`src/rtl/wb_writer_pkg.sv`:
```
// rtl/wb_writer_pkg.sv - shared writeback constants and result type
package wb_writer_pkg;

  localparam int XLEN      = 64;
  localparam int NREG      = 32;
  localparam int REG_IDX_W = 5;

  typedef struct packed {
    logic [REG_IDX_W-1:0] rd;
    logic [XLEN-1:0]      data;
  } wb_result_t;

  localparam int WB_RESULT_W = $bits(wb_result_t);

endpackage

```
`src/rtl/wb_writer_fifo.sv`:
```
// rtl/wb_writer_fifo.sv - synchronous FIFO with occupancy count, staging LSU results
module wb_fifo #(
  parameter int W     = 69,
  parameter int DEPTH = 4,
  localparam int AW   = $clog2(DEPTH),
  localparam int CW   = AW + 1
) (
  input  logic          clk,
  input  logic          rst,
  input  logic          push_i,
  input  logic [W-1:0]  push_data_i,
  input  logic          pop_i,
  output logic [W-1:0]  head_o,
  output logic [CW-1:0] count_o,
  output logic          full_o,
  output logic          empty_o
);

  logic [W-1:0]  mem_q [DEPTH];
  logic [AW-1:0] wr_ptr_q, rd_ptr_q;
  logic [CW-1:0] count_q;
  logic          do_push, do_pop;

  assign full_o  = (count_q == CW'(DEPTH));
  assign empty_o = (count_q == '0);
  assign do_push = push_i && !full_o;
  assign do_pop  = pop_i && !empty_o;
  assign head_o  = mem_q[rd_ptr_q];
  assign count_o = count_q;

  // Pointers wrap naturally because DEPTH is a power of two.
  always_ff @(posedge clk or posedge rst) begin
    if (rst) begin
      wr_ptr_q <= '0;
      rd_ptr_q <= '0;
      count_q  <= '0;
    end else begin
      if (do_push) wr_ptr_q <= wr_ptr_q + AW'(1);
      if (do_pop)  rd_ptr_q <= rd_ptr_q + AW'(1);
      count_q <= count_q + CW'(do_push) - CW'(do_pop);
    end
  end

  always_ff @(posedge clk) begin
    if (do_push) mem_q[wr_ptr_q] <= push_data_i;
  end

endmodule

```
`src/rtl/wb_writer.sv`:
```
// rtl/wb_writer.sv - register file write-port owner: ALU/LSU arbitration, output register, pending scoreboard
module wb_writer
  import wb_writer_pkg::*;
#(
  parameter int LSU_DEPTH = 4,
  localparam int CNT_W    = $clog2(LSU_DEPTH) + 1
) (
  input  logic                 clk,
  input  logic                 rst,
  input  logic                 issue_valid,
  input  logic [REG_IDX_W-1:0] issue_rd,
  input  logic                 alu_valid,
  output logic                 alu_ready,
  input  logic [REG_IDX_W-1:0] alu_rd,
  input  logic [XLEN-1:0]      alu_data,
  input  logic                 lsu_valid,
  output logic                 lsu_ready,
  input  logic [REG_IDX_W-1:0] lsu_rd,
  input  logic [XLEN-1:0]      lsu_data,
  output logic                 rf_wen,
  output logic [REG_IDX_W-1:0] rf_waddr,
  output logic [XLEN-1:0]      rf_wdata,
  output logic [NREG-1:0]      sb_busy,
  output logic [CNT_W-1:0]     lsu_count
);

  wb_result_t           alu_res, lsu_res, fifo_head, sel_res;
  logic                 fifo_full, fifo_empty, fifo_pop, alu_sel, any_sel;
  logic                 rf_wen_d, rf_wen_q;
  logic [REG_IDX_W-1:0] rf_waddr_d, rf_waddr_q;
  logic [XLEN-1:0]      rf_wdata_d, rf_wdata_q;
  logic [NREG-1:0]      sb_busy_d, sb_busy_q;

  assign alu_res = '{rd: alu_rd, data: alu_data};
  assign lsu_res = '{rd: lsu_rd, data: lsu_data};

  wb_fifo #(.W(WB_RESULT_W), .DEPTH(LSU_DEPTH)) u_lsu_fifo (
    .clk        (clk),
    .rst        (rst),
    .push_i     (lsu_valid),
    .push_data_i(lsu_res),
    .pop_i      (fifo_pop),
    .head_o     (fifo_head),
    .count_o    (lsu_count),
    .full_o     (fifo_full),
    .empty_o    (fifo_empty)
  );

  // A full FIFO takes priority so the LSU can never be starved by a streaming ALU.
  assign alu_ready = !fifo_full;
  assign lsu_ready = !fifo_full;
  assign alu_sel   = alu_valid && !fifo_full;
  assign fifo_pop  = !fifo_empty && !alu_sel;
  assign any_sel   = alu_sel || fifo_pop;

  always_comb begin
    sel_res    = alu_sel ? alu_res : fifo_head;
    rf_wen_d   = any_sel && (sel_res.rd != '0);
    rf_waddr_d = rf_waddr_q;
    rf_wdata_d = rf_wdata_q;
    if (any_sel) begin
      rf_waddr_d = sel_res.rd;
      rf_wdata_d = sel_res.data;
    end
  end

  // Set after clear so a re-issue on the committing edge keeps the bit.
  always_comb begin
    sb_busy_d = sb_busy_q;
    if (rf_wen_q)    sb_busy_d[rf_waddr_q] = 1'b0;
    if (issue_valid) sb_busy_d[issue_rd]   = 1'b1;
    sb_busy_d[0] = 1'b0;
  end

  always_ff @(posedge clk or posedge rst) begin
    if (rst) begin
      rf_wen_q   <= 1'b0;
      rf_waddr_q <= '0;
      rf_wdata_q <= '0;
      sb_busy_q  <= '0;
    end else begin
      rf_wen_q   <= rf_wen_d;
      rf_waddr_q <= rf_waddr_d;
      rf_wdata_q <= rf_wdata_d;
      sb_busy_q  <= sb_busy_d;
    end
  end

  assign rf_wen   = rf_wen_q;
  assign rf_waddr = rf_waddr_q;
  assign rf_wdata = rf_wdata_q;
  assign sb_busy  = sb_busy_q;

  a_no_waw: assert property (@(posedge clk) disable iff (rst)
    (issue_valid && issue_rd != '0) |->
      (!sb_busy_q[issue_rd] || (rf_wen_q && rf_waddr_q == issue_rd)))
    else $error("issue to register with write still pending");

  a_alu_pending: assert property (@(posedge clk) disable iff (rst)
    (alu_valid && alu_ready && alu_rd != '0) |-> sb_busy_q[alu_rd])
    else $error("ALU result for register not pending");

  a_lsu_pending: assert property (@(posedge clk) disable iff (rst)
    (lsu_valid && lsu_ready && lsu_rd != '0) |-> sb_busy_q[lsu_rd])
    else $error("LSU result for register not pending");

endmodule

```
`config.mk`:
```
export PLATFORM = ihp-sg13g2
export DESIGN_NAME = wb_writer
export DESIGN_NICKNAME = d
export VERILOG_FILES = /design/src/rtl/wb_writer_pkg.sv /design/src/rtl/wb_writer_fifo.sv /design/src/rtl/wb_writer.sv
export SDC_FILE = /design/constraint.sdc
export NUM_CORES = 1
export LEC_CHECK = 0
export BUFFER_PORTS_ARGS = -buffer_cell sg13g2_buf_2
export CAP_MARGIN = 25
export CORE_MARGIN = 20
export CORE_UTILIZATION = 35
export DETAILED_ROUTE_END_ITERATION = 12
export PLACE_DENSITY_LB_ADDON = 0.12
export SLEW_MARGIN = 20
export SYNTH_ARGS = -nofsm -noshare
export SYNTH_HDL_FRONTEND = slang
export SYNTH_SLANG_ARGS = --single-unit
```
`constraint.sdc`:
```
create_clock -name clk -period 8 [get_ports clk]
set_input_delay 1.6 -clock clk [delete_from_list [all_inputs] [get_ports clk]]
set_output_delay 1.6 -clock clk [all_outputs]
set_load 0.05 [all_outputs]
```
`ihp-sg13g2_excerpts/config.mk`:
```
# Excerpt of ihp-sg13g2/config.mk
# A value set with ?= is a default, which the design's own settings replace.
export DONT_USE_CELLS += \
sg13g2_lgcp_1 \
sg13g2_sighold \
sg13g2_slgcp_1 \
sg13g2_dfrbp_2
export CORE_MARGIN ?= 17.5
export PLACE_DENSITY ?= 0.65
export MIN_ROUTING_LAYER    ?= Metal2
export MAX_ROUTING_LAYER    ?= Metal5
```
`ihp-sg13g2_excerpts/tech.lef`:
```
# Excerpt of ihp-sg13g2/lef/sg13g2_tech.lef
LAYER Metal2
  TYPE ROUTING ;
  DIRECTION VERTICAL ;
  PITCH 0.48 ;
  WIDTH 0.20 ;
END Metal2
LAYER Metal3
  TYPE ROUTING ;
  DIRECTION HORIZONTAL ;
  PITCH 0.42 ;
  WIDTH 0.20 ;
END Metal3
LAYER Metal4
  TYPE ROUTING ;
  DIRECTION VERTICAL ;
  PITCH 0.48 ;
  WIDTH 0.20 ;
END Metal4
LAYER Metal5
  TYPE ROUTING ;
  DIRECTION HORIZONTAL ;
  PITCH 0.42 ;
  WIDTH 0.20 ;
END Metal5
# Excerpt of ihp-sg13g2/lef/sg13g2_stdcell.lef
SITE CoreSite
  CLASS CORE ;
  SIZE 0.48 BY 3.78 ;
END CoreSite
```
`ihp-sg13g2_excerpts/setRC.tcl`:
```
# Excerpt of ihp-sg13g2/setRC.tcl
# Resistance in kohm and capacitance in pF, per um of wire. Final timing uses extracted values instead.
set_layer_rc -layer Metal2 -resistance 2.53519E-03 -capacitance 1.69121E-04
set_layer_rc -layer Metal3 -resistance 1.54329E-03 -capacitance 1.82832E-04
set_layer_rc -layer Metal4 -resistance 6.31424E-04 -capacitance 1.66454E-04
set_layer_rc -layer Metal5 -resistance 6.84051E-04 -capacitance 8.57431E-05
set_wire_rc -signal -resistance 2.07259E-03 -capacitance 1.73072E-04
set_wire_rc -clock -resistance 2.48603E-03 -capacitance 1.44812E-04
```
`ihp-sg13g2_excerpts/cells.lib`:
```
/* Parts of the Liberty data used for synthesis and timing (excerpt, values as in the source).
   Cells: for some kinds of gate, the type with the most total area after synthesis of run 1. It
   also covers part of the worst setup path after layout of run 1. Some of that path's arcs have
   their delay table, with only the index points near the path's slews and loads. Where several
   tables fit an arc's edges, the slowest sets its delay; tables that set no delay on this path are
   left out. Other cells, attributes and tables are omitted. */
/* ihp-sg13g2/lib/sg13g2_stdcell_typ_1p20V_25C.lib */
library (sg13g2_stdcell_typ_1p20V_25C) {
  delay_model : table_lookup;
  capacitive_load_unit (1,pf);
  leakage_power_unit : "1pW";
  time_unit : "1ns";
  voltage_unit : "1V";
  nom_temperature : 25;
  nom_voltage : 1.2;
  operating_conditions (sg13g2_stdcell_typ_1p20V_25C) {
    process : 1;
    temperature : 25;
    voltage : 1.2;
  }
  lu_table_template (TIMING_DELAY_7x7ds1) {
    variable_1 : input_net_transition;
    variable_2 : total_output_net_capacitance;
  }
  cell (sg13g2_buf_1) {
    area : 7.2576;
    pin (X) {
      direction : "output";
      function : "A";
      timing () {
        related_pin : "A";
        timing_sense : positive_unate;
        timing_type : combinational;
        cell_rise (TIMING_DELAY_7x7ds1) {
          index_1 ("0.0966, 0.174, 0.3294, 0.6408, 1.263");
          index_2 ("0.039, 0.0648");
          values ( \
            "0.192875, 0.26469", \
            "0.214343, 0.286279", \
            "0.246186, 0.317797", \
            "0.292117, 0.363637", \
            "0.358203, 0.429152" \
          );
        }
      }
    }
    pin (A) {
      direction : "input";
      capacitance : 0.00226339;
      rise_capacitance : 0.00229273;
      fall_capacitance : 0.00223405;
    }
  }
  cell (sg13g2_buf_2) {
    area : 9.072;
    pin (X) {
      direction : "output";
      function : "A";
      timing () {
        related_pin : "A";
        timing_sense : positive_unate;
        timing_type : combinational;
        cell_fall (TIMING_DELAY_7x7ds1) {
          index_1 ("0.0186, 0.0966");
          index_2 ("0.001, 0.0468");
          values ( \
            "0.0610477, 0.122568", \
            "0.0973287, 0.160149" \
          );
        }
      }
    }
    pin (A) {
      direction : "input";
      capacitance : 0.00261926;
      rise_capacitance : 0.002663;
      fall_capacitance : 0.00257552;
    }
  }
  cell (sg13g2_dfrbpq_1) {
    area : 48.9888;
    cell_leakage_power : 510.516;
    pin (Q) {
      direction : "output";
      function : "IQ";
    }
    pin (CLK) {
      direction : "input";
      capacitance : 0.00276968;
      rise_capacitance : 0.00296935;
      fall_capacitance : 0.00253673;
    }
    pin (D) {
      direction : "input";
      capacitance : 0.00141962;
      rise_capacitance : 0.00140953;
      fall_capacitance : 0.00142972;
    }
    pin (RESET_B) {
      direction : "input";
      capacitance : 0.00508666;
      rise_capacitance : 0.00509659;
      fall_capacitance : 0.00507838;
    }
    ff (IQ,IQN) {
      clear : "RESET_B'";
      clocked_on : "CLK";
      next_state : "D";
    }
  }
  cell (sg13g2_mux2_1) {
    area : 18.144;
    cell_leakage_power : 246.339;
    pin (X) {
      direction : "output";
      function : "(!S*A0)+(S*A1)";
      timing () {
        related_pin : "S";
        timing_sense : negative_unate;
        timing_type : combinational;
        when : "(A0 * !A1)";
        cell_fall (TIMING_DELAY_7x7ds1) {
          index_1 ("0.174, 0.3294, 0.6408");
          index_2 ("0.001, 0.0234, 0.039");
          values ( \
            "0.193266, 0.259153, 0.295551", \
            "0.223782, 0.289763, 0.326061", \
            "0.268417, 0.334422, 0.370815" \
          );
        }
      }
    }
    pin (A0) {
      direction : "input";
      capacitance : 0.00278055;
      rise_capacitance : 0.00282301;
      fall_capacitance : 0.00273808;
    }
    pin (A1) {
      direction : "input";
      capacitance : 0.00288461;
      rise_capacitance : 0.0029269;
      fall_capacitance : 0.00284232;
    }
    pin (S) {
      direction : "input";
      capacitance : 0.00505031;
      rise_capacitance : 0.00509659;
      fall_capacitance : 0.00500403;
    }
  }
  cell (sg13g2_nor4_1) {
    area : 10.8864;
    pin (Y) {
      direction : "output";
      function : "!(A+B+C+D)";
      timing () {
        related_pin : "D";
        timing_sense : negative_unate;
        timing_type : combinational;
        cell_rise (TIMING_DELAY_7x7ds1) {
          index_1 ("0.0186, 0.0966, 0.174");
          index_2 ("0.0234, 0.039");
          values ( \
            "0.340684, 0.524092", \
            "0.36616, 0.550425", \
            "0.393262, 0.577371" \
          );
        }
      }
    }
    pin (A) {
      direction : "input";
      capacitance : 0.00298675;
      rise_capacitance : 0.0029524;
      fall_capacitance : 0.00302109;
    }
    pin (B) {
      direction : "input";
      capacitance : 0.003003;
      rise_capacitance : 0.00299387;
      fall_capacitance : 0.00301212;
    }
    pin (C) {
      direction : "input";
      capacitance : 0.00297233;
      rise_capacitance : 0.00298617;
      fall_capacitance : 0.00295848;
    }
    pin (D) {
      direction : "input";
      capacitance : 0.00283259;
      rise_capacitance : 0.00292446;
      fall_capacitance : 0.00274073;
    }
  }
  cell (sg13g2_o21ai_1) {
    area : 9.072;
    cell_leakage_power : 126.64;
    pin (Y) {
      direction : "output";
      function : "!((A1+A2)*B1)";
    }
    pin (A1) {
      direction : "input";
      capacitance : 0.00337155;
      rise_capacitance : 0.00346418;
      fall_capacitance : 0.00327892;
    }
    pin (A2) {
      direction : "input";
      capacitance : 0.0033406;
      rise_capacitance : 0.00352754;
      fall_capacitance : 0.00315366;
    }
    pin (B1) {
      direction : "input";
      capacitance : 0.00320963;
      rise_capacitance : 0.00329962;
      fall_capacitance : 0.00311964;
    }
  }
}
```
Use of the excerpt's cells after synthesis of run 1
{"cell": "dfrbpq_1", "n": 384, "total_area_um2": 18811.7}
{"cell": "mux2_1", "n": 405, "total_area_um2": 7348.3}
{"cell": "o21ai_1", "n": 63, "total_area_um2": 571.5}
{"cell": "buf_2", "n": 22, "total_area_um2": 199.6}
{"cell": "buf_1", "n": 21, "total_area_um2": 152.4}
{"cell": "nor4_1", "n": 1, "total_area_um2": 10.9}
{"cell": "other types (24)", "n": 189, "total_area_um2": 4312.8}
{"cell": "total", "n": 1085, "total_area_um2": 31407.3}

Worst setup path after layout of run 1, arc by arc
Loads are pin plus wire capacitance. Wire resistance can move a delay away from a plain table lookup.
{"block": "layout_launch", "path_kind": "in2reg", "port_arrival_ns": 1.6000}
{"cell": "buf_2", "pins": "A->X", "edges": "fall->fall", "wire_delay_in_ns": 0.0000, "in_slew_ns": 0.0001, "load_pF": 0.0287, "arc_delay_ns": 0.0892, "out_arrival_ns": 1.6892}
{"cell": "nor4_1", "pins": "D->Y", "edges": "fall->rise", "wire_delay_in_ns": 0.0004, "in_slew_ns": 0.0553, "load_pF": 0.0389, "arc_delay_ns": 0.5347, "out_arrival_ns": 2.2244}
{"cell": "buf_1", "pins": "A->X", "edges": "rise->rise", "wire_delay_in_ns": 0.0000, "in_slew_ns": 0.6816, "load_pF": 0.0421, "arc_delay_ns": 0.3046, "out_arrival_ns": 2.5291}
{"cell": "buf_1", "pins": "A->X", "edges": "rise->rise", "wire_delay_in_ns": 0.0015, "in_slew_ns": 0.1794, "load_pF": 0.0633, "arc_delay_ns": 0.2818, "out_arrival_ns": 2.8124}
{"cell": "buf_1", "pins": "A->X", "edges": "rise->rise", "wire_delay_in_ns": 0.0032, "in_slew_ns": 0.2621, "load_pF": 0.0429, "arc_delay_ns": 0.2428, "out_arrival_ns": 3.0584}
{"cell": "buf_1", "pins": "A->X", "edges": "rise->rise", "wire_delay_in_ns": 0.0009, "in_slew_ns": 0.1805, "load_pF": 0.0514, "arc_delay_ns": 0.2496, "out_arrival_ns": 3.3089}
{"cell": "buf_1", "pins": "A->X", "edges": "rise->rise", "wire_delay_in_ns": 0.0013, "in_slew_ns": 0.2143, "load_pF": 0.0552, "arc_delay_ns": 0.2665, "out_arrival_ns": 3.5768}
{"cell": "mux2_1", "pins": "S->X", "edges": "rise->fall", "wire_delay_in_ns": 0.0018, "in_slew_ns": 0.2295, "load_pF": 0.0028, "arc_delay_ns": 0.2095, "out_arrival_ns": 3.7881}
{"block": "layout_capture", "t_arrival_ns": 3.7881, "t_required_ns": 8.1646, "path_slack_ns": 4.3765}

==> out/results.ini, run 1 <==
[setup_path]
crit_fanout = 8
r2r_end = rf_wdata[16]$_DFFE_PP0P_
worstSetupPathType = in2reg
crit_path_end_kind = register
cp.arrival_ns = 3.79
cp.required_ns = 8.16
start_kind = input port
crit_path_end = rf_wdata[16]$_DFFE_PP0P_
r2r_slack_ns = 5.49
crit_start = alu_valid
r2r_start = u_lsu_fifo.count_o[1]$_DFF_PP0_
rr_worst_depth = 7

[cts]
clkTransAtPathRegs_ns = 0.02
cts_resized = 0
clk_path_buf_depth = 3
hold_buffers = 0
cts-buffers-inserted = 57
cts_sinks = 384
h-tree-depth = 3
cts_setup_buffers = 0
cts_tree = built
ctsRootBufferMaster = buf_16
clkLatencyLatePin_ns = 0.29

[layout]
num_antenna_cells = 0
drive_above_1_share_pct = 19.2
fin_util_pct = 43.0
area_growth_pct = 20.6
fin_area_um2 = 37900
regArea_um2 = 18800
nets = 1843
nFillCells = 5089
multi_input_area_um2 = 11400

[sta]
final-hold-violation-count = 0
rsz0062_at_grt = no
worst_slack_ns = 4.38
maxSlewViolCount = 0
setup_tns_ns = 0
skew_ns = 0.00836
tightest_slew_ns = 0.682
fmax_mhz = 276
fin_crit_sh_pct = 45.3
relSlewSlack_pct = 72.8
setup_viol = 0
drv_fanout = 0
period_minus_slack_ns = 3.62

[placed_design]
portBuffers = 253
place_area_um2 = 35300
dp_slack_ns = 3.99
hpwl_um = 45800
gp_congestion = 0.559

[route]
drt-initial-drc-count = 273
drt_pass1_iterations = 4
drt-vias-per-instance = 5.85
postRouteAntennaNets = 0
finalWirelength_um = 59800
route.detailed.drc = 0
vias = 9901
wl_per_cell_um = 35.3

[global_route]
grt_pass1_vias = 11224
antenna_found_initial = 0
grt-ovfl-total = 0
grt_max_degree = 9
grt_pass1_wl_um = 88400
grtUsageTotal_pct = 6.70

[power]
ir_drop_mv = 1.71
p_seq_share_pct = 50.7
clockPowerShare_pct = 19.0
swShare_pct = 24.9
net-switching-power_uw = 2100
internal-power_uw = 6330
power_density_nw_per_um2 = 223
power_uw = 8430
p_leak_uw = 3.41
power_frac_comb_pct = 30.3

[synth]
ys_types = 30
synth_most_common_cell = mux2_1
syn_area_per_cell_um2 = 28.9
yosysTopAreaCellShare_pct = 59.9
synth_top_cell_by_area = dfrbpq_1
synth-main-ff-cell = dfrbpq_1
synth_commonest_cells = 405 x mux2_1, 384 x dfrbpq_1, 69 x mux4_1, 63 x o21ai_1, 22 x buf_2
synth_seq_cells = 384
syn_inst = 1085
synth_area_um2 = 31400
synthTopCellsByArea = dfrbpq_1 60%, mux2_1 23%, mux4_1 8.4%
ys_warn_count = 1
seq_area_frac_synth_pct = 59.9

[floorplanning]
core-area_um2 = 88200
start_util_pct = 35.6
io_pins = 255
die_y_um = 340
dieArea_um2 = 115000
die_width_um = 340
taps = 0
rows = 78

[outcome]
status = finished, final reports clean

[min_path]
hold_path_class = reg2reg

[job]
max_cap_viol_count = 0

-- cell usage in the layout (no fill, tap or decap) --
| cell | count |
|---|---|
| mux2_1 | 405 |
| nor2_2 | 2 |
| xor2_1 | 2 |
| mux4_1 | 69 |
| nand3b_1 | 6 |
| nor2b_1 | 4 |
| nand2b_1 | 6 |
| dfrbpq_1 | 384 |
| tiehi | 276 |
| inv_1 | 6 |
| nand2_1 | 10 |
| a221oi_1 | 1 |
| xnor2_1 | 4 |
| nor3_2 | 1 |
| a21o_1 | 1 |
| nand4_1 | 2 |
| nor3_1 | 2 |
| tielo | 1 |
| buf_2 | 253 |
| buf_16 | 57 |
| nand2_2 | 2 |
| a21oi_1 | 5 |
| nor4_1 | 1 |
| o21ai_1 | 63 |
| buf_1 | 105 |
| nand3_1 | 7 |
| mux2_2 | 10 |
| nor2_1 | 8 |
-- metal layers --
| metal | GRT usage (%) | wire (µm) | vias to the layer above |
|---|---|---|---|
| Metal4 | 0 | 204 | 2 |
| Metal2 | 15.5 | 30900 | 4533 |
| Metal1 | - | - | 5316 |
| Metal5 | 0 | 7 | - |
| Metal3 | 11.6 | 28700 | 50 |
-- registers in the layout (all words and copies together) (netlist names) --
register and count:
u_lsu_fifo.count_o 3, sb_busy 31, rf_wen 1, u_lsu_fifo.wr_ptr_q 2, rf_waddr 5, u_lsu_fifo.rd_ptr_q 2, rf_wdata 64, u_lsu_fifo.mem_q 276
-- power by group through the flow --
stage	combinational, µW	clock (µW)	sequential, µW
2_1_floorplan	1660	0	4610
3_3_place_gp	2580	0	4300
3_5_place_dp	2600	0	4310
4_1_cts	2610	1630	4290
5_1_grt	2760	1690	4360
6_report	2560	1600	4270
-- critical path, stage by stage --
cell and delay, ns:
buf_2 0.09, nor4_1 0.53, buf_1 0.30, buf_1 0.28, buf_1 0.24, buf_1 0.25, buf_1 0.27, mux2_1 0.21
-- per-stage QoR --
step	instances	hold slack, ns
after floorplan	1360	0.298
after global placement	1636	0.279
after detailed placement	1636	0.283
after CTS	1693	0.290
after global routing	1693	0.302
final	1693	0.290
-- kinds of logic (layout without fill, tap and decap cells) --
kind of cell | count (synthesis) | count (layout) | synth area share (%)
flip-flops | 384 | 384 | 59.9
buffers and inverters | 88 | 421 | 3.82
AO/OA/AOI/OAI | 70 | 70 | 2.05
multiplexers | 484 | 484 | 32.4
XOR/XNOR | 6 | 6 | 0.277
AND/OR/NAND/NOR | 51 | 51 | 1.50
other | 2 | 277 | 0.0462
-- worst min path at each step --
stage | from | end | slack (ns) | depth (start not counted)
floorplan | u_lsu_fifo.mem_q[1][58]$_DFFE_PP_ | u_lsu_fifo.mem_q[1][58]$_DFFE_PP_ | 0.30 | 1
global placement | sb_busy[22]$_DFF_PP0_ | sb_busy[22]$_DFF_PP0_ | 0.28 | 2
detailed placement | sb_busy[15]$_DFF_PP0_ | sb_busy[15]$_DFF_PP0_ | 0.28 | 2
CTS | sb_busy[15]$_DFF_PP0_ | sb_busy[15]$_DFF_PP0_ | 0.29 | 2
global route | sb_busy[15]$_DFF_PP0_ | sb_busy[15]$_DFF_PP0_ | 0.30 | 2
finish | sb_busy[15]$_DFF_PP0_ | sb_busy[15]$_DFF_PP0_ | 0.29 | 2
-- area by class of cell --
class	count	area share (%)
flip-flops and latches	384	49.7
inverters	6	0.0862
repair buffers	358	8.07
multi-input cells	611	30.0
clock buffers	57	6.83
tie cells	277	5.31
Power figures use the tool's default switching activity.
==> run 2: changes to the inputs <==
==> constraint.sdc (replaced) <==
create_clock -name clk -period 3.48 [get_ports clk]
set_input_delay 0.696 -clock clk [delete_from_list [all_inputs] [get_ports clk]]
set_output_delay 0.696 -clock clk [all_outputs]
set_load 0.05 [all_outputs]
==> run 2 against run 1 <==
  * Via count increased by 1.1%
  * Clock-buffer cell count unchanged
  * Hold slack is essentially flat
  * Register-to-register slack got worse by 3.9 ns
  * Die area unchanged
  * Sequential share of layout area is 0.19 points lower
  * Routed wire length grew 2.1%
  * Combinational power grew 130%
  * Design area increased by 0.38%
  * Clock skew shrank 0.00080 ns
  * Utilization rose by 0.16 points
  * Highest routed layer is now Metal4
==> out/results.ini, run 2 (same netlist as run 1, synthesis figures left out) <==
[cts]
hold_buffers = 0  ; unchanged
cts_tree = built
cts_setup_buffers = 0  ; unchanged
cts_sinks = 384  ; unchanged
cts-buffers-inserted = 57  ; unchanged
h-tree-depth = 3  ; unchanged
clk_path_buf_depth = 3  ; unchanged
cts_resized = 0  ; unchanged
ctsRootBufferMaster = buf_16
clkLatencyLatePin_ns = 0.29  ; about the same
clkTransAtPathRegs_ns = 0.02  ; about the same

[floorplanning]
start_util_pct = 35.6  ; unchanged
io_pins = 255  ; unchanged
core-area_um2 = 88200  ; unchanged
die_y_um = 340  ; unchanged
taps = 0  ; unchanged
rows = 78  ; unchanged
dieArea_um2 = 115000  ; unchanged
die_width_um = 340  ; unchanged

[sta]
fmax_mhz = 516
skew_ns = 0.00756  ; -0.000799 ns
rsz0062_at_grt = no
fin_crit_sh_pct = 55.7
period_minus_slack_ns = 1.94
drv_fanout = 0  ; unchanged
setup_viol = 0  ; unchanged
setup_tns_ns = 0  ; unchanged
maxSlewViolCount = 0  ; unchanged
relSlewSlack_pct = 81.3  ; +8.5 points
final-hold-violation-count = 0  ; unchanged
tightest_slew_ns = 0.470  ; -0.212 ns

[global_route]
use_metal3_pct = 11.9  ; +0.32 points
grt_pass1_wl_um = 89900  ; +1.6%
grt_max_degree = 9  ; unchanged
grt_use_metal4_pct = 0  ; unchanged
grtUsageTotal_pct = 6.82  ; +0.13 points
grt-ovfl-total = 0  ; unchanged
antenna_found_initial = 0  ; unchanged
busiest_layer = Metal2
grt_pass1_vias = 11384  ; +1.4%
grt_use_metal2_pct = 15.7  ; +0.16 points

[power]
power_density_nw_per_um2 = 511  ; +130%
p_leak_uw = 3.41  ; about the same
ir_drop_mv = 4.06  ; +140%
power_uw = 19400  ; +130%

[outcome]
status = finished, final reports clean

[route]
finalWirelength_um = 61000  ; +2.1%
vias = 10012  ; +1.1%
drt_pass1_iterations = 4  ; unchanged
wl_per_cell_um = 35.7  ; +1.2%
drt-vias-per-instance = 5.86  ; +0.23%
route.detailed.drc = 0  ; unchanged
drt-initial-drc-count = 358  ; +31%
postRouteAntennaNets = 0  ; unchanged

[setup_path]
cp_cell_sequence = buf_2 > buf_1 > nand2_2 > nor3_2 > buf_2 > buf_1 > mux2_1
start_kind = input port
crit_fanout = 8  ; unchanged
path_delay_family = buffers and inverters
cp.arrival_ns = 2.10  ; -1.69 ns
worstSetupPathType = in2reg
critPathSlowestCell = nor3_2
worstPathBufferInverterCount = 4  ; -2
cp.required_ns = 3.64  ; -4.52 ns
crit_path_end_kind = register
cp_slowest_stage_delay_ns = 0.34  ; -0.19 ns

[min_path]
hold_path_class = reg2reg

[placed_design]
gp_congestion = 0.558  ; -0.23%
hpwl_um = 47100  ; +2.8%
portBuffers = 253  ; unchanged

[layout]
nets = 1858  ; +0.81%
multi_input_area_um2 = 11400  ; unchanged
num_antenna_cells = 0  ; unchanged
regArea_um2 = 18800  ; unchanged
nFillCells = 5041  ; -0.94%
largest_register_ffs = 276  ; unchanged
area_growth_pct = 21.1
largest-register = u_lsu_fifo.mem_q
final_cell_mix = 405 x mux2_1, 384 x dfrbpq_1, 276 x tiehi
drive_above_1_share_pct = 19.8  ; +0.59 points
final_common_cell = mux2_1

[job]
max_cap_viol_count = 0  ; unchanged

[run 2: cell types whose count changed in the layout (fill, tap and decap cells not counted), sizes merged]
| cell | delta |
|---|---|
| buf | +15 |
[run 2: metal layers]
metal	routed length, µm	up-vias
Metal4	110	0
Metal3	29400	28
Metal2	31500	4607
Metal1	-	5377
Metal5	0	-
[run 2: metrics by stage]
| step | util, % | instance area, µm² | instances | hold slack (ns) | worst slack, ns |
|---|---|---|---|---|---|
| after global placement | 40.2 | 35400 | 1651 | 0.282 | 1.25 |
| after floorplan | - | 33400 | 1360 | 0.298 | 0.721 |
| after detailed placement | 40.2 | 35400 | 1651 | 0.284 | 1.16 |
| final | 43.1 | 38000 | 1708 | 0.290 | 1.54 |
| after global routing | 43.1 | 38000 | 1708 | 0.312 | 1.31 |
| after CTS | 43.1 | 38000 | 1708 | 0.292 | 1.44 |
[run 2: layout make-up]
type | count | area share, %
Tie cell | 277 | 5.29
Sequential cell | 384 | 49.5
Inverter | 6 | 0.0859
Timing Repair Buffer | 373 | 8.42
Clock buffer | 57 | 6.80
Multi-Input combinational cell | 611 | 29.9
[run 2: path summary, 6_finish.rpt]
path,startpoint,to,slack (ns),cells after the start
max in group asynchronous,rst,rf_wdata[6]$_DFFE_PP0P_,1.77,5
worst max-delay path,lsu_valid,u_lsu_fifo.mem_q[0][60]$_DFFE_PP_,1.54,7
min in group asynchronous,rst,sb_busy[2]$_DFF_PP0_,0.99,3
worst min-delay path,sb_busy[15]$_DFF_PP0_,sb_busy[15]$_DFF_PP0_,0.29,2
worst max register to register,u_lsu_fifo.rd_ptr_q[0]$_DFFE_PP0P_,rf_wen$_DFF_PP0_,1.54,6
worst min register to register,sb_busy[15]$_DFF_PP0_,sb_busy[15]$_DFF_PP0_,0.29,2
[run 2: power by group]
part           internal (µW)  switching [µW]  total, µW
sequential              9070             795       9860
clock                   2380            1300       3690
combinational           3120            2760       5880
[run 2: worst min-delay path, cell delays in order (launching register included)]
cell      delay, ns
dfrbpq_1       0.18
o21ai_1        0.04
o21ai_1        0.04
==> run 3: changes to the inputs <==
==> constraint.sdc (replaced) <==
create_clock -name clk -period 2 [get_ports clk]
set_input_delay 0.4 -clock clk [delete_from_list [all_inputs] [get_ports clk]]
set_output_delay 0.4 -clock clk [all_outputs]
set_load 0.05 [all_outputs]
==> run 3 against run 2 <==
  * Cell count is 1.0% higher
  * Hold slack improved by 0.0026 ns
  * Clock-buffer cell count unchanged
  * Register-to-register slack got worse by 1.1 ns
  * Highest routed layer unchanged
==> out/results.ini, run 3 (same netlist as run 1, synthesis figures left out) <==
[route]
drt-vias-per-instance = 5.81  ; -0.94%
highest_layer = Metal4
drt-initial-drc-count = 282  ; -21%
metal3_length_um = 30600  ; +4.1%
wl_per_cell_um = 36.0  ; +0.85%
vias = 10017  ; +0.050%
finalWirelength_um = 62200  ; +1.9%
drt_pass1_iterations = 4  ; unchanged
postRouteAntennaNets = 0  ; unchanged
wl_metal4_um = 312  ; +180%
route.detailed.drc = 0  ; unchanged
wl_metal2_um = 31300  ; -0.88%

[cts]
cts_setup_buffers = 0  ; unchanged
clk_path_buf_depth = 3  ; unchanged
clkTransAtPathRegs_ns = 0.02  ; about the same
cts_sinks = 384  ; unchanged
ctsRootBufferMaster = buf_16
h-tree-depth = 3  ; unchanged
cts_tree = built
cts-buffers-inserted = 57  ; unchanged
hold_buffers = 0  ; unchanged
clkLatencyLatePin_ns = 0.28  ; about the same
cts_resized = 0  ; unchanged

[placed_design]
dp_cells = 1668  ; +1.0%
gp_congestion = 0.555  ; -0.59%
hpwl_um = 47900  ; +1.7%
portBuffers = 253  ; unchanged
dp_slack_ns = 0.246  ; -0.915 ns

[sta]
drv_fanout = 0  ; unchanged
rsz0062_at_grt = no
maxSlewViolCount = 0  ; unchanged
fin_crit_sh_pct = 76.1
setup_tns_ns = 0  ; unchanged
whs_ns = 0.293  ; +0.00265 ns
period_minus_slack_ns = 1.52
final-hold-violation-count = 0  ; unchanged
fmax_mhz = 657
worst_slack_ns = 0.478  ; -1.06 ns
relSlewSlack_pct = 82.2  ; +0.93 points
setup_viol = 0  ; unchanged
skew_ns = 0.00689  ; -0.000673 ns
tightest_slew_ns = 0.446  ; -0.0232 ns

[setup_path]
r2r_end = rf_wdata[15]$_DFFE_PP0P_
worstSetupPathType = reg2reg
crit_path_end_kind = register
rr_worst_depth = 7  ; +1
cp.required_ns = 2.16  ; -1.48 ns
crit_fanout = 8  ; unchanged
start_kind = register
cp.arrival_ns = 1.68  ; -0.42 ns
r2r_slack_ns = 0.48  ; -1.06 ns
r2r_start = u_lsu_fifo.count_o[1]$_DFF_PP0_

[layout]
drive_above_1_share_pct = 21.7  ; +1.9 points
area_growth_pct = 22.3
final_common_cell = mux2_1
fin_cells = 1725  ; +1.0%
largest-register = u_lsu_fifo.mem_q
largest_register_ffs = 276  ; unchanged
nets = 1875  ; +0.91%
final_cell_mix = 405 x mux2_1, 384 x dfrbpq_1, 282 x buf_2
nFillCells = 5031  ; -0.20%
num_antenna_cells = 0  ; unchanged

[global_route]
grt_pass1_vias = 11526  ; +1.2%
grt-ovfl-total = 0  ; unchanged
grt_max_degree = 9  ; unchanged
grt_pass1_wl_um = 91300  ; +1.6%
antenna_found_initial = 0  ; unchanged
grtUsageTotal_pct = 6.98  ; +0.15 points

[floorplanning]
die_width_um = 340  ; unchanged
dieArea_um2 = 115000  ; unchanged
start_util_pct = 35.6  ; unchanged
die_y_um = 340  ; unchanged
io_pins = 255  ; unchanged
taps = 0  ; unchanged
rows = 78  ; unchanged
core-area_um2 = 88200  ; unchanged

[power]
net-switching-power_uw = 8410  ; +73%
swShare_pct = 24.8  ; -0.21 points
p_leak_uw = 3.39  ; -0.65%
internal-power_uw = 25500  ; +75%
power_frac_comb_pct = 30.6  ; +0.3 points
clockPowerShare_pct = 18.8  ; -0.2 points
ir_drop_mv = 10.5  ; +160%
power_density_nw_per_um2 = 883  ; +73%
p_seq_share_pct = 50.6  ; -0.2 points

[job]
max_cap_viol_count = 0  ; unchanged

[min_path]
hold_path_class = reg2reg
min_from = sb_busy[30]$_DFF_PP0_
hold_depth = 2  ; unchanged
hold_end = sb_busy[30]$_DFF_PP0_

[outcome]
status = finished, final reports clean

==> run 3: layer usage <==
layer | track usage [%] | vias to the layer above
Metal4 | 0 | 0
Metal3 | 12.5 | 43
Metal2 | 15.7 | 4576
Metal5 | 0 | -
Metal1 | - | 5398
==> run 3: layout make-up <==
class	count	area (µm²)	area share (%)
tie	277	2010	5.23
sequential	384	18800	49.0
multi-input combinational	611	11400	29.6
inverter	6	34.5	0.0897
clock buffer	57	2590	6.73
timing repair buffer	390	3600	9.36
==> run 3: worst max-delay path by stage <==
stage,startpoint,end,slack (ns),depth (start not counted)
2_1_floorplan,rst,rf_waddr[0]$_DFFE_PP0P_,0.45,1
3_3_place_gp,alu_valid,rf_wdata[14]$_DFFE_PP0P_,0.27,8
3_5_place_dp,alu_valid,rf_wdata[14]$_DFFE_PP0P_,0.25,8
4_1_cts,u_lsu_fifo.count_o[1]$_DFF_PP0_,rf_wdata[14]$_DFFE_PP0P_,0.43,7
5_1_grt,u_lsu_fifo.count_o[1]$_DFF_PP0_,rf_wdata[15]$_DFFE_PP0P_,0.34,7
6_report,u_lsu_fifo.count_o[1]$_DFF_PP0_,rf_wdata[15]$_DFFE_PP0P_,0.48,7
==> run 3: power by group through the flow <==
| stage | Sequential (µW) | Clock [µW] | Combinational, µW |
|---|---|---|---|
| after global routing | 17500 | 6770 | 11200 |
| after detailed placement | 17300 | 0 | 10500 |
| after CTS | 17200 | 6500 | 10600 |
| after global placement | 17200 | 0 | 10500 |
| after floorplan | 18400 | 0 | 6620 |
| final | 17100 | 6390 | 10400 |
==> run 3: per-stage QoR <==
| step | total power [µW] | instance area, µm² | util, % |
|---|---|---|---|
| 2_1_floorplan | 25100 | 33400 | - |
| 4_1_cts | 34300 | 38400 | 43.6 |
| 3_3_place_gp | 27700 | 35800 | 40.6 |
| 5_1_grt | 35400 | 38400 | 43.6 |
| 6_report | 33900 | 38400 | 43.6 |
| 3_5_place_dp | 27800 | 35800 | 40.6 |
==> run 3: worst max-delay path, stage by stage (launching register included) <==
cell and delay (ns):
dfrbpq_1 0.27, nor2_2 0.09, a21oi_1 0.23, buf_8 0.16, buf_2 0.17, buf_2 0.19, mux2_1 0.18, mux2_1 0.11
